==> src/rtl/com_pkg.sv <==
// Shared definitions for the command sequencer and its serializer stage:
// FSM state encoding and default block parameters.
package com_pkg;

    localparam int DEF_DATA_W   = 16;
    localparam int DEF_ADDR_W   = 4;
    localparam int DEF_NUM_CMDS = 10;
    localparam int DEF_CLK_DIV  = 4;

    typedef enum logic [2:0] {
        ST_IDLE  = 3'd0,
        ST_LOAD  = 3'd1,
        ST_SHIFT = 3'd2,
        ST_DONE  = 3'd3,
        ST_END   = 3'd4
    } com_state_e;

endpackage

==> src/rtl/com_clk_div.sv <==
// Serial clock divider: tick every CLK_DIV cycles while enabled; phase says
// whether the coming tick is a rising (0) or falling (1) sclk edge.
module com_clk_div
    import com_pkg::*;
#(
    parameter int CLK_DIV = DEF_CLK_DIV
) (
    input  logic clk,
    input  logic reset,
    input  logic en,
    output logic tick,
    output logic phase
);

    localparam int CNT_W = (CLK_DIV > 1) ? $clog2(CLK_DIV) : 1;
    localparam logic [CNT_W-1:0] CNT_MAX = CNT_W'(CLK_DIV - 1);

    logic [CNT_W-1:0] cnt;

    assign tick = en && (cnt == CNT_MAX);

    // Divider counter and phase toggle, both cleared whenever disabled.
    always_ff @(posedge clk) begin
        if (!reset || !en) begin
            cnt   <= '0;
            phase <= 1'b0;
        end else if (tick) begin
            cnt   <= '0;
            phase <= ~phase;
        end else begin
            cnt   <= cnt + CNT_W'(1);
        end
    end

endmodule

==> src/rtl/com_serializer.sv <==
// Command serializer: on each Write fetches the next ROM word and shifts it
// MSB-first over cs_n/sclk/sdata, then reports NewCom or ComEnd.
module com_serializer
    import com_pkg::*;
#(
    parameter int DATA_W   = DEF_DATA_W,
    parameter int ADDR_W   = DEF_ADDR_W,
    parameter int NUM_CMDS = DEF_NUM_CMDS,
    parameter int CLK_DIV  = DEF_CLK_DIV
) (
    input  logic              clk,
    input  logic              reset,
    input  logic              Write,
    output logic [ADDR_W-1:0] cmd_addr,
    input  logic [DATA_W-1:0] cmd_data,
    output logic              cs_n,
    output logic              sclk,
    output logic              sdata,
    output logic              NewCom,
    output logic              ComEnd,
    output logic              busy
);

    localparam int BCNT_W = $clog2(DATA_W + 1);
    localparam logic [BCNT_W-1:0] LAST_BIT = BCNT_W'(DATA_W - 1);
    localparam logic [ADDR_W:0]   NUM_CMDS_V = (ADDR_W + 1)'(NUM_CMDS);

    com_state_e        state;
    logic [ADDR_W-1:0] ptr;
    logic [DATA_W-1:0] shreg;
    logic [DATA_W-1:0] shifted;
    logic [BCNT_W-1:0] bit_cnt;
    logic              div_en;
    logic              tick;
    logic              phase;
    logic              more_cmds;

    assign cmd_addr  = ptr;
    assign shifted   = shreg << 1;
    assign div_en    = (state == ST_SHIFT);
    // Compared one bit wider so NUM_CMDS == 2^ADDR_W is representable.
    assign more_cmds = (({1'b0, ptr} + {{ADDR_W{1'b0}}, 1'b1}) < NUM_CMDS_V);

    com_clk_div #(
        .CLK_DIV (CLK_DIV)
    ) u_clk_div (
        .clk   (clk),
        .reset (reset),
        .en    (div_en),
        .tick  (tick),
        .phase (phase)
    );

    // Serializer FSM with shift register, bit counter, pointer and outputs.
    always_ff @(posedge clk) begin
        if (!reset) begin
            state   <= ST_IDLE;
            ptr     <= '0;
            shreg   <= '0;
            bit_cnt <= '0;
            cs_n    <= 1'b1;
            sclk    <= 1'b0;
            sdata   <= 1'b0;
            NewCom  <= 1'b0;
            ComEnd  <= 1'b0;
            busy    <= 1'b0;
        end else begin
            NewCom <= 1'b0;
            case (state)
                ST_IDLE: begin
                    if (Write) begin
                        state <= ST_LOAD;
                        busy  <= 1'b1;
                    end
                end
                ST_LOAD: begin
                    shreg   <= cmd_data;
                    bit_cnt <= '0;
                    cs_n    <= 1'b0;
                    sdata   <= cmd_data[DATA_W-1];
                    state   <= ST_SHIFT;
                end
                ST_SHIFT: begin
                    if (tick) begin
                        sclk <= ~phase;
                        if (phase) begin
                            shreg   <= shifted;
                            sdata   <= shifted[DATA_W-1];
                            bit_cnt <= bit_cnt + BCNT_W'(1);
                            if (bit_cnt == LAST_BIT) begin
                                cs_n  <= 1'b1;
                                sdata <= 1'b0;
                                busy  <= 1'b0;
                                if (!(&ptr)) begin
                                    ptr <= ptr + ADDR_W'(1);
                                end
                                if (more_cmds) begin
                                    state  <= ST_DONE;
                                    NewCom <= 1'b1;
                                end else begin
                                    state  <= ST_END;
                                    ComEnd <= 1'b1;
                                end
                            end
                        end
                    end
                end
                ST_DONE: begin
                    if (Write) begin
                        state <= ST_LOAD;
                        busy  <= 1'b1;
                    end else begin
                        state <= ST_IDLE;
                    end
                end
                ST_END: begin
                    ComEnd <= 1'b1;
                end
                default: begin
                    state <= ST_IDLE;
                end
            endcase
        end
    end

endmodule

==> config.mk <==
export PLATFORM = ihp-sg13g2
export DESIGN_NAME = com_serializer
export DESIGN_NICKNAME = d
export VERILOG_FILES = /design/src/rtl/com_pkg.sv /design/src/rtl/com_clk_div.sv /design/src/rtl/com_serializer.sv
export SDC_FILE = /design/constraint.sdc
export NUM_CORES = 1
export LEC_CHECK = 0
export BUFFER_PORTS_ARGS = -buffer_cell sg13g2_buf_2
export CORE_ASPECT_RATIO = 0.75
export CORE_MARGIN = 18
export CORE_UTILIZATION = 51
export DETAILED_ROUTE_END_ITERATION = 8
export PLACE_DENSITY = 0.89
export SETUP_SLACK_MARGIN = 0.2
export SYNTH_ARGS = -nofsm -noshare
export SYNTH_HDL_FRONTEND = slang
export SYNTH_SLANG_ARGS = --single-unit
==> constraint.sdc <==
create_clock -name clk -period 1.1 [get_ports clk]
set_input_delay 0.275 -clock clk [delete_from_list [all_inputs] [get_ports clk]]
set_output_delay 0.275 -clock clk [all_outputs]
set_load 0.02 [all_outputs]
Word level (Yosys, flattened, before mapping)

Index checks and enable logic that the tools add are counted.

Bits in registers: 36
Input bits: 19
Output and inout port bits: 10
Logic and storage cells: 83

$add $sub $neg: 4
Order comparisons: 1
Eq/ne operators: 12
Mux-type cells: 32
Bitwise gates (word level): 3
Reductions and logical operators: 19

Operators with widths:

| cell                                                                          | count |
|---|---|
| 15-bit 2-to-1 mux                                                             | 2 |
| 15-bit case mux with 2 select lines                                           | 1 |
| 5-bit AND reduction                                                           | 5 |
| 1-bit 2-to-1 mux                                                              | 16 |
| 3-bit 2-to-1 mux                                                              | 5 |
| 3-bit case mux with 5 select lines                                            | 1 |
| 5-bit 2-to-1 mux                                                              | 2 |
| 2-bit inequality test (second input constant)                                 | 5 |
| 5-bit case mux with 2 select lines                                            | 1 |
| 1-bit case mux with 2 select lines                                            | 4 |
| 4-bit AND reduction                                                           | 2 |
| 3-bit by 2-bit == test with 1-bit output (second input constant)              | 2 |
| 2-bit nonzero test                                                            | 3 |
| 4-bit by 1-bit adder with 5-bit output (second input constant)                | 1 |
| 5-bit by 1-bit adder with 5-bit output (second input constant)                | 1 |
| 5-bit by 4-bit == test with 1-bit output (second input constant)              | 1 |
| 5-bit by 4-bit less-than comparator with 1-bit output (second input constant) | 1 |
| 4-bit by 1-bit adder with 4-bit output (second input constant)                | 1 |
| 2-bit OR reduction                                                            | 2 |
| 3-bit by 1-bit == test with 1-bit output (second input constant)              | 1 |
| 3-bit == test (second input constant)                                         | 1 |
| 3-bit logical NOT                                                             | 1 |
| 1-bit NOT                                                                     | 3 |
| 3-bit AND reduction                                                           | 1 |
| other kinds (7)                                                               | 8 |

Logic depth before layout (Yosys ltp)

Gate-level depths: netlist (run 1).

Depth in word-level cells: 7
Depth in mapped cells: 7
Gate-level depth less buffers: 5

By module

A second synthesis (run 1) with hierarchy kept.

Cells, all modules: 242
Area total of the unflattened synthesis: 3768.4 um^2

Modules (own cells, without submodules):

| module         | times used | cells each | area an instance (um^2) | sequential area each (um^2) |
|---|---|---|---|---|
| com_serializer | 1          | 230        | 3532.6                  | 1616.6 |
| com_clk_div    | 1          | 12         | 235.9                   | 147.0 |

Worst setup path before layout (run 1)

Ideal clock, no wire load.

Path kind: register to register
Start: reg u_clk_div.cnt[0]
End: reg shreg[10]
Library setup time: 128 ps
Data arrival time: 977 ps
Data required time: 972 ps
Slack: -5 ps
Stages on the path, launching flop included: 8
Path buffers: 2
Clock period less this slack: 1105 ps
Cells stage by stage: dfrbpq_1 > nand3_1 > nor3_2 > or2_1 > buf_4 > buf_8 > nor2_1 > nor3_2

Longest elaborated chain between the ends: 4

Ends and longest elaborated chain:

| what                                   | RTL line             | RTL |
|---|---|---|
| start, declared                        | com_clk_div.sv:18    | `logic [CNT_W-1:0] cnt;` |
| start signal, assigned                 | com_clk_div.sv:31    | `cnt <= cnt + CNT_W'(1);` |
| 2-bit == test                          | com_clk_div.sv:20    | `assign tick = en && (cnt == CNT_MAX);` |
| 1-bit logical AND                      | com_clk_div.sv:20    |  |
| 2-bit inequality test (no source line) | n/a                  |  |
| 3-bit AND reduction (no source line)   | n/a                  |  |
| end signal, assigned                   | com_serializer.sv:77 | `shreg <= cmd_data;` |
| end signal, assigned                   | com_serializer.sv:87 | `shreg <= shifted;` |
| end, declared                          | com_serializer.sv:30 | `logic [DATA_W-1:0] shreg;` |

No other way between the ends.
A chain may end at the register's enable or synchronous reset.

Worst setup path after layout (run 1)

Start: reg state[0]
End: reg ptr[3] (netlist: cmd_addr[3])

Longest elaborated chain between the ends: 3

Ends and longest elaborated chain:

| what                                       | RTL line                                   | RTL |
|---|---|---|
| start, declared                            | com_serializer.sv:28                       | `com_state_e state;` |
| start signal, assigned                     | com_serializer.sv:57                       | `state <= ST_IDLE;` |
| start signal, assigned                     | com_serializer.sv:72                       | `state <= ST_LOAD;` |
| start signal, assigned                     | com_serializer.sv:81                       | `state <= ST_SHIFT;` |
| 3-bit by 2-bit == test with 1-bit output * | com_serializer.sv:40, com_serializer.sv:69 |  |
| 1-bit logical AND                          | com_clk_div.sv:20                          |  |
| 5-bit AND reduction (no source line) *     | n/a                                        |  |
| end signal, assigned                       | com_serializer.sv:95                       | `ptr <= ptr + ADDR_W'(1);` |
| end, declared                              | com_serializer.sv:29                       | `logic [ADDR_W-1:0] ptr;` |

Mark *: on every way between the ends. The rest lies on a longest branch, timed or not.

==> results.py, run 1 <==
metrics = {
    "timing": {
        "period_share_pct": 102,
        "fin_tns_setup_ns": -0.0258,
        "fin_worst_skew_ns": 0.00960,
        "hold_viol": 0,
        "drv_slew": 0,
        "setup_slack_ns": -0.0258,
        "rsz0062_at_grt": "true",
        "min_period_ns": 1.13,
        "setup_viol": 1,
        "tightestPinTransition_ns": 0.211,
        "maxSlewHeadroom_pct": 91.6,
        "timing.fmax_mhz": 888,
        "fanout_violations": 0,
    },
    "cts": {
        "clk_pin_slew_ns": 0.05,
        "cts_tree": "built",
        "cts_buffer_depth": 2,
        "cts-root-buf": "buf_4",
        "cts_buffers": 9,
        "cts_num_sinks": 36,
        "worstSkewPairLatency_ns": 0.24,
        "htree_levels": 3,
        "hold_buffers": 0,
    },
    "drt": {
        "drc": 0,
        "drt_iter0_markers": 147,
        "wl_microns": 8550,
        "drt-pass1-iter-count": 4,
        "viasPerCell": 5.95,
        "drtAntennaViolNets": 0,
        "wl_metal2_microns": 4530,
        "wl_metal3_microns": 3230,
        "wl_metal4_microns": 783,
        "drt-wirelength-per-cell_microns": 26.7,
        "vias": 1905,
    },
    "die": {
        "design.die.area_sq_um": 13700,
        "die_h_microns": 106,
        "nWellTaps": 0,
        "num_io_pins": 29,
        "fp-row-count": 18,
        "core_area_sq_um": 6340,
        "start_util_pct": 52.8,
        "fp.dieW_microns": 130,
    },
    "synthesis": {
        "syn_avg_cell_area_sq_um": 17.4,
        "seq_area_frac_synth_pct": 52.7,
        "synth_cell_types": 26,
        "yosysWarningCount": 1,
        "netlist_instances": 192,
        "ys_dominant_reg_cell": "dfrbpq_1",
        "synth_seq_cells": 36,
        "synth_area_sq_um": 3350,
    },
    "setup_path": {
        "cp_max_fo": 7,
        "crit_slowest_cell": "dfrbpq_2",
        "end_kind": "flop",
        "path_cells": "nand2b_2 > nor3_2 > buf_2 > and2_2 > nand4_1 > a21oi_1",
        "arrival_ns": 1.22,
        "cp_data_required_time_ns": 1.19,
        "slowest_delay_ns": 0.19,
        "crit_type": "reg2reg",
        "critPathLaunchType": "flop",
    },
    "global_route": {
        "metal4_usage_pct": 0,
        "busiest_layer": "Metal2",
        "grt_overflow": 0,
        "grt_pass1_vias": 1777,
        "grt_max_degree": 9,
        "antenna_found_initial": 0,
        "grt_use_total_pct": 8.17,
        "use_metal3_pct": 11.3,
        "grt_pass1_wl_microns": 12000,
        "metal2_usage_pct": 22.8,
    },
    "power_and_ir_drop": {
        "p_leak_nw": 136,
        "powerDensity_nw_per_um2": 593,
        "ir_drop_uv": 5280,
        "power_mw": 2.86,
    },
    "job": {
        "maxCapViolCount": 0,
    },
    "run_status": {
        "status": "complete, but fails checks",
        "violations": "setup timing",
    },
    "placed_design": {
        "dp_hpwl_microns": 4700,
        "port_buffers": 28,
        "place.gp.congestion": 0.473,
    },
    "min_path": {
        "hold_class": "in2reg",
    },
    "final_layout": {
        "syn2layout_area_growth_pct": 44.3,
        "layout.nets": 337,
        "drive_above_1_share_pct": 40.0,
        "final_cell_mix": "buf_1 (39), tiehi (36), buf_2 (36)",
        "final_common_cell": "buf_1",
        "antenna_cells": 0,
    },
}
==> registers in the layout, indices dropped and copies added (netlist names) <==
signal and cells:
busy 1, bit_cnt 5, u_clk_div.cnt 2, state 3
NewCom 1, ComEnd 1, u_clk_div.phase 1, cs_n 1
sdata 1, cmd_addr 4, sclk 1, shreg 15
==> cell usage after synthesis, types with 5 or more instances <==
| library cell | count | area [sq um] |
|---|---|---|
| dfrbpq_1 | 36 | 1760 |
| o21ai_1 | 5 | 45.4 |
| nand2b_1 | 6 | 54.4 |
| nand2_1 | 9 | 65.3 |
| inv_1 | 7 | 38.1 |
| nor3_2 | 9 | 147 |
| a21oi_1 | 13 | 118 |
| nand4_1 | 7 | 76.2 |
| mux2_1 | 15 | 272 |
| nor2_1 | 40 | 290 |
| nand3_1 | 7 | 63.5 |
| buf_1 | 6 | 43.5 |
| nor3_1 | 11 | 99.8 |
==> per-stage QoR <==
| stage | instance area [sq um] | setup slack (ns) | cells | utilization, % | hold slack [ns] |
|---|---|---|---|---|---|
| after detailed placement | 4030 | -0.0240 | 272 | 63.5 | 0.278 |
| final | 4830 | -0.0258 | 320 | 76.2 | 0.227 |
| after CTS | 4520 | 0.0130 | 299 | 71.4 | 0.224 |
| after global routing | 4830 | -0.0778 | 320 | 76.2 | 0.215 |
| after global placement | 4030 | 0.0474 | 272 | 63.5 | 0.270 |
| after floorplan | 3710 | 0.0465 | 227 | - | 0.260 |
==> cells by family (layout without fill, tap and decap cells) <==
logic type,Yosys count,in the layout,synth area share [%]
other,1,36,0.217
and+or+nand+nor,100,100,27.6
xor gates and xnor gates,2,2,0.868
muxes,15,15,8.13
DFF,36,36,52.7
AOI/OAI and AO/OA,21,21,6.18
buffers and inverters,17,110,4.28
==> final cells by class <==
cell class | count | area, sq um
inverters | 7 | 39.9
clock inverters | 4 | 21.8
multi-input cells | 138 | 1640
clock buffers | 9 | 131
flip-flops and latches | 36 | 1780
fillers | 227 | 1510
tie cells | 36 | 261
repair buffers | 90 | 945
==> worst paths after layout <==
path	slack, ns	start	to	cells past startpoint
setup / recovery	-0.03	state[0]$_SDFFE_PN0P_	cmd_addr[3]$_SDFFE_PN0P_	6
hold / removal	0.23	cmd_data[0]	shreg[0]$_SDFFE_PN0P_	3
setup reg to reg	-0.03	state[0]$_SDFFE_PN0P_	cmd_addr[3]$_SDFFE_PN0P_	6
hold reg to reg	0.31	sclk$_SDFFE_PN0P_	sclk$_SDFFE_PN0P_	2
==> repair_timing <==
| action | CTS | global route |
|---|---|---|
| endpoints found under the setup margin | 39 | 40 |
| setup buffers | 14 | 21 |
| pin swaps | 23 | 29 |
| gates resized for setup | 44 | 31 |
==> layer usage <==
metal | share of wire, % | vias to the layer above
Metal2 | 53 | 882
Metal3 | 38 | 114
Metal4 | 9.2 | 0
Metal5 | 0 | -
Metal1 | - | 909
==> worst max-delay path: cells and delay by family, from the launching register on <==
family	cells	cell delay [ns]
AND/OR/NAND/NOR	4	0.54
flip-flops	1	0.19
buffers and inverters	1	0.13
AO/OA/AOI/OAI	1	0.12
==> power breakdown <==
part | switching, mW | internal, mW | total [mW]
registers | 0.0278 | 1.84 | 1.87
clock network | 0.339 | 0.311 | 0.650
logic | 0.179 | 0.163 | 0.342
total | 0.546 | 2.32 | 2.86
Note: power is estimated with default switching activity, not from simulation.
==> run 2, diff against run 1 <==
GPL_TIMING_DRIVEN = 0   (was unset)
==> run 2 against run 1 <==
Net effect:
- the flow still finishes with violations (setup timing)
- clock skew is 0.0025 ns higher
- routed wire length is 14% higher
- non-clock buffer count decreased by 15
- clock-buffer cell count stayed put
- core utilization rose by 1.5 points
- sequential share of layout area shrank 0.81 points
- combinational power increased by 21%
- critical path type unchanged
==> results.py, run 2 (synthesized netlist as in run 1, its figures left out) <==
metrics = {
    "run_status": {
        "status": "complete, but fails checks",
        "violations": "setup timing",
    },
    "placed_design": {
        "dpl.cell_count": 264,
        "port_buffers": 27,
        "dp_hpwl_microns": 4790,
        "dp_slack_ns": -0.427,
        "place.gp.congestion": 0.472,
    },
    "drt": {
        "drt-pass1-iter-count": 4,
        "drt-wirelength-per-cell_microns": 31.8,
        "drt_iter0_markers": 227,
        "wl_metal3_microns": 3640,
        "drtAntennaViolNets": 0,
        "vias": 1934,
        "wl_microns": 9710,
        "viasPerCell": 6.34,
        "drc": 0,
        "wl_metal4_microns": 1250,
        "wl_metal2_microns": 4820,
    },
    "die": {
        "fp.dieW_microns": 130,
        "design.die.area_sq_um": 13700,
        "core_area_sq_um": 6340,
        "start_util_pct": 52.8,
        "nWellTaps": 0,
        "num_io_pins": 29,
        "die_h_microns": 106,
        "fp-row-count": 18,
    },
    "global_route": {
        "antenna_found_initial": 0,
        "grt_use_total_pct": 9.07,
        "grt_max_degree": 9,
        "grt_pass1_vias": 1923,
        "grt_overflow": 0,
        "grt_pass1_wl_microns": 13200,
    },
    "timing": {
        "setup_viol": 30,
        "setup_slack_ns": -0.158,
        "maxSlewHeadroom_pct": 91.6,
        "period_share_pct": 114,
        "hold_viol": 0,
        "fanout_violations": 0,
        "min_period_ns": 1.26,
        "fin_worst_skew_ns": 0.0121,
        "tightestPinTransition_ns": 0.210,
        "drv_slew": 0,
        "timing.fmax_mhz": 795,
        "rsz0062_at_grt": "true",
    },
    "power_and_ir_drop": {
        "p_seq_share_pct": 63.7,
        "ir_drop_uv": 8490,
        "p_leak_nw": 137,
        "powerDensity_nw_per_um2": 596,
        "clock_power_share_pct": 22.2,
        "swShare_pct": 19.3,
        "p_comb_share_pct": 14.1,
        "p_sw_mw": 0.568,
        "internal_power_mw": 2.37,
        "power_mw": 2.94,
    },
    "final_layout": {
        "finish.utilization_pct": 77.7,
        "final_cell_mix": "tiehi (36), buf_2 (35), nor2_2 (28)",
        "largest_reg_flops": 15,
        "drive_above_1_share_pct": 43.6,
        "syn2layout_area_growth_pct": 47.2,
        "final_common_cell": "tiehi",
        "antenna_cells": 0,
        "regMostFlops": "shreg",
        "stdcell_count": 305,
        "fillers": 212,
        "layout.nets": 322,
    },
    "cts": {
        "cts-root-buf": "buf_4",
        "clk_pin_slew_ns": 0.04,
        "hold_buffers": 0,
        "worstSkewPairLatency_ns": 0.23,
        "htree_levels": 3,
        "cts_buffer_depth": 2,
        "cts_buffers": 9,
        "cts_tree": "built",
        "cts_num_sinks": 36,
    },
    "setup_path": {
        "slowest_delay_ns": 0.25,
        "cp_max_fo": 6,
        "end_kind": "flop",
        "path_common_cell": "buf_1",
        "arrival_ns": 1.35,
        "crit_slowest_cell": "dfrbpq_1",
        "crit_type": "reg2reg",
        "critical-path-top-delay-family": "simple AND/OR/NAND/NOR gates",
        "critPathLaunchType": "flop",
        "cp_num_buf_inv": 2,
        "path_cells": "nand4_1 > buf_1 > buf_1 > nor4_2 > nand2_2 > a21oi_1",
        "cp_data_required_time_ns": 1.20,
    },
    "job": {
        "maxCapViolCount": 0,
    },
    "min_path": {
        "hold_class": "in2reg",
    },
}
## run 2: cell types whose count changed in the layout (fill, tap and decap cells not counted), moves of 2 or more
cell      change
nor3_2        +3
buf_16        +5
dfrbpq_1      +2
buf_1        -20
dfrbpq_2      -2
nor3_1        -3
## run 2: cell type report
type / instances / area, sq um / area share, %
Multi-Input combinational cell: 138 / 1660 / 33.7
Inverter: 7 / 39.9 / 0.811
Clock buffer: 9 / 131 / 2.65
Tie cell: 36 / 261 / 5.31
Sequential cell: 36 / 1780 / 36.1
Timing Repair Buffer: 65 / 849 / 17.2
Clock inverter: 4 / 21.8 / 0.442
Buffer: 10 / 183 / 3.72
## run 2: worst reg2reg max path, stage by stage, from the launching register on
cell and delay [ns]:
dfrbpq_1 0.25, nand4_1 0.24, buf_1 0.14, buf_1 0.11, nor4_2 0.21, nand2_2 0.09
a21oi_1 0.09
## run 2: power groups by stage
stage               Sequential (mW)  Clock [mW]  Combinational, mW
finish                         1.87       0.650              0.415
global route                   1.87       0.716              0.436
CTS                            1.86       0.636              0.353
detailed placement             1.89           0              0.262
global placement               1.88           0              0.244
floorplan                      1.88           0              0.185
## run 2: stage by stage
stage / hold slack [ns] / setup TNS [ns] / instance area, sq um
2_1_floorplan: 0.260 / 0 / 3710
4_1_cts: 0.222 / -0.343 / 4710
6_report: 0.244 / -2.27 / 4920
3_3_place_gp: 0.271 / -1.93 / 3950
3_5_place_dp: 0.276 / -7.30 / 4030
5_1_grt: 0.235 / -3.65 / 4920
## run 2: layer usage
| metal | part of all wire [%] | track usage [%] |
|---|---|---|
| Metal2 | 50 | 24.4 |
| Metal3 | 37 | 12.5 |
| Metal4 | 13 | 1.05 |
| Metal5 | 0 | 0 |
## run 2: final timing paths
kind / start / to / slack, ns / cells past startpoint
max: bit_cnt[2]$_SDFFE_PN0P_ / state[2]$_SDFFE_PN0P_ / -0.16 / 6
max reg2reg: bit_cnt[2]$_SDFFE_PN0P_ / state[2]$_SDFFE_PN0P_ / -0.16 / 6
min reg2reg: sclk$_SDFFE_PN0P_ / sclk$_SDFFE_PN0P_ / 0.31 / 2
min: cmd_data[0] / shreg[0]$_SDFFE_PN0P_ / 0.24 / 3
## run 2: what timing repair did
| item | in CTS | in global routing |
|---|---|---|
| endpoints found under the setup margin | 36 | 40 |
| gates cloned | 0 | 0 |
| endpoints found under the hold margin | 0 | 0 |
| setup buffers | 21 | 7 |
| resized for setup | 54 | 33 |
| pin swaps | 19 | 23 |
==> run 3, diff against run 2 <==
SKIP_LAST_GASP = 1   (was unset)
==> run 3 against run 2 <==
Net effect:
- the flow still finishes with violations (setup timing)
- power up 0.70%
- global-route usage is 0.18 points lower
- clock skew shrank 0.0033 ns
- critical path type unchanged
==> results.py, run 3 (synthesized netlist as in run 1, its figures left out) <==
metrics = {
    "timing": {
        "hold_viol": 0,
        "timing.fmax_mhz": 826,
        "maxSlewHeadroom_pct": 92.6,
        "rsz0062_at_grt": "true",
        "drv_slew": 0,
        "setup_viol": 29,
        "min_period_ns": 1.21,
        "tightestPinTransition_ns": 0.185,
        "fin_worst_skew_ns": 0.00881,
        "fanout_violations": 0,
        "period_share_pct": 110,
        "setup_slack_ns": -0.111,
    },
    "power_and_ir_drop": {
        "p_leak_nw": 130,
        "p_seq_share_pct": 63.3,
        "p_sw_mw": 0.566,
        "clock_power_share_pct": 21.8,
        "p_comb_share_pct": 14.9,
        "ir_drop_uv": 4180,
        "swShare_pct": 19.2,
        "power_mw": 2.96,
        "powerDensity_nw_per_um2": 580,
        "internal_power_mw": 2.39,
    },
    "final_layout": {
        "antenna_cells": 0,
        "design_area_sq_um": 5090,
        "drive_above_1_share_pct": 44.7,
        "layout.nets": 335,
        "syn2layout_area_growth_pct": 52.3,
        "regMostFlops": "shreg",
        "largest_reg_flops": 15,
        "final_cell_mix": "tiehi (36), buf_2 (36), nor2_2 (31)",
    },
    "min_path": {
        "hold_class": "in2reg",
        "worstHoldPathCells": 3,
    },
    "die": {
        "nWellTaps": 0,
        "die_h_microns": 106,
        "design.die.area_sq_um": 13700,
        "core_area_sq_um": 6340,
        "num_io_pins": 29,
        "fp-row-count": 18,
        "start_util_pct": 52.8,
        "fp.dieW_microns": 130,
    },
    "drt": {
        "drt-wirelength-per-cell_microns": 30.0,
        "wl_microns": 9530,
        "viasPerCell": 6.23,
        "vias": 1982,
        "drt_iter0_markers": 233,
        "drtAntennaViolNets": 0,
        "drc": 0,
        "drt-pass1-iter-count": 4,
    },
    "placed_design": {
        "port_buffers": 27,
        "place.gp.congestion": 0.472,
        "place_area_sq_um": 4030,
        "dp_hpwl_microns": 4790,
    },
    "job": {
        "maxCapViolCount": 0,
    },
    "global_route": {
        "antenna_found_initial": 0,
        "grt_max_degree": 9,
        "grt_pass1_wl_microns": 13000,
        "grt_use_total_pct": 8.89,
        "grt_overflow": 0,
        "grt_pass1_vias": 1866,
    },
    "cts": {
        "worstSkewPairLatency_ns": 0.22,
        "cts-root-buf": "buf_4",
        "cts_tree": "built",
        "clk_pin_slew_ns": 0.04,
        "cts_buffer_depth": 2,
        "htree_levels": 3,
        "cts_buffers": 9,
        "cts_num_sinks": 36,
    },
    "run_status": {
        "status": "complete, but fails checks",
        "violations": "setup timing",
    },
    "setup_path": {
        "crit_type": "reg2reg",
        "timing.rr.end": "ComEnd$_SDFFE_PN0P_",
        "rrSetupSlack_ns": -0.11,
        "crit_path_start": "u_clk_div.cnt[0]$_SDFF_PP0_",
        "reg2reg_from": "u_clk_div.cnt[0]$_SDFF_PP0_",
        "endpoint": "ComEnd$_SDFFE_PN0P_",
        "arrival_ns": 1.31,
        "rr_worst_depth": 9,
        "cp_max_fo": 2,
        "end_kind": "flop",
        "critPathLaunchType": "flop",
        "cp_data_required_time_ns": 1.20,
    },
}
[run 3: what timing repair did]
item / 4_1_cts / 5_1_grt
setup endpoints to repair: 36 / 40
pin swaps: 15 / 28
hold buffers: 0 / 0
gates resized for setup: 50 / 49
setup buffers: 21 / 20
[run 3: metrics by stage]
stage / hold slack (ns) / utilization (%) / worst slack, ns / instances / TNS, ns
after detailed placement: 0.276 / 63.5 / -0.427 / 264 / -7.30
after floorplan: 0.260 / - / 0.0465 / 227 / 0
after global routing: 0.244 / 80.4 / -0.179 / 318 / -3.30
after CTS: 0.222 / 74.1 / -0.0623 / 298 / -0.387
after global placement: 0.271 / 62.4 / -0.130 / 254 / -1.93
final: 0.267 / 80.4 / -0.111 / 318 / -1.98
[run 3: worst max-delay path: stages (launching register included)]
cell      delay, ns
dfrbpq_2       0.19
nand3_1        0.13
buf_1          0.12
buf_1          0.08
buf_1          0.07
buf_1          0.07
buf_2          0.09
nor4_2         0.15
nand2_2        0.11
a21oi_2        0.07
[run 3: power groups by stage]
stage	registers, mW	clock network (mW)	logic, mW
6_report	1.87	0.645	0.439
3_3_place_gp	1.88	0	0.244
2_1_floorplan	1.88	0	0.185
3_5_place_dp	1.89	0	0.262
5_1_grt	1.87	0.709	0.465
4_1_cts	1.86	0.636	0.350
[run 3: final cells by class]
| type | instances | area, sq um |
|---|---|---|
| Buffer | 10 | 198 |
| Clock buffer | 9 | 131 |
| Clock inverter | 4 | 21.8 |
| Fill cell | 211 | 1240 |
| Inverter | 7 | 41.7 |
| Multi-Input combinational cell | 138 | 1680 |
| Sequential cell | 36 | 1780 |
| Tie cell | 36 | 261 |
| Timing Repair Buffer | 78 | 982 |
[run 3: worst min-delay path by stage]
stage / start / to
after floorplan: u_clk_div.cnt[0]$_SDFF_PP0_ / u_clk_div.cnt[0]$_SDFF_PP0_
after global placement: u_clk_div.cnt[0]$_SDFF_PP0_ / u_clk_div.cnt[0]$_SDFF_PP0_
after detailed placement: u_clk_div.cnt[0]$_SDFF_PP0_ / u_clk_div.cnt[0]$_SDFF_PP0_
after CTS: cmd_data[0] / shreg[0]$_SDFFE_PN0P_
after global routing: cmd_data[0] / shreg[0]$_SDFFE_PN0P_
final: cmd_data[0] / shreg[0]$_SDFFE_PN0P_
[run 3: per-layer routing]
metal | share of wire, % | track usage (%) | wire length [microns] | vias to the layer above
Metal4 | 13 | 0.105 | 1220 | 2
Metal2 | 49 | 25.1 | 4680 | 922
Metal3 | 38 | 12.0 | 3590 | 153
Metal5 | 0.45 | 0 | 43 | -
Metal1 | - | - | - | 905
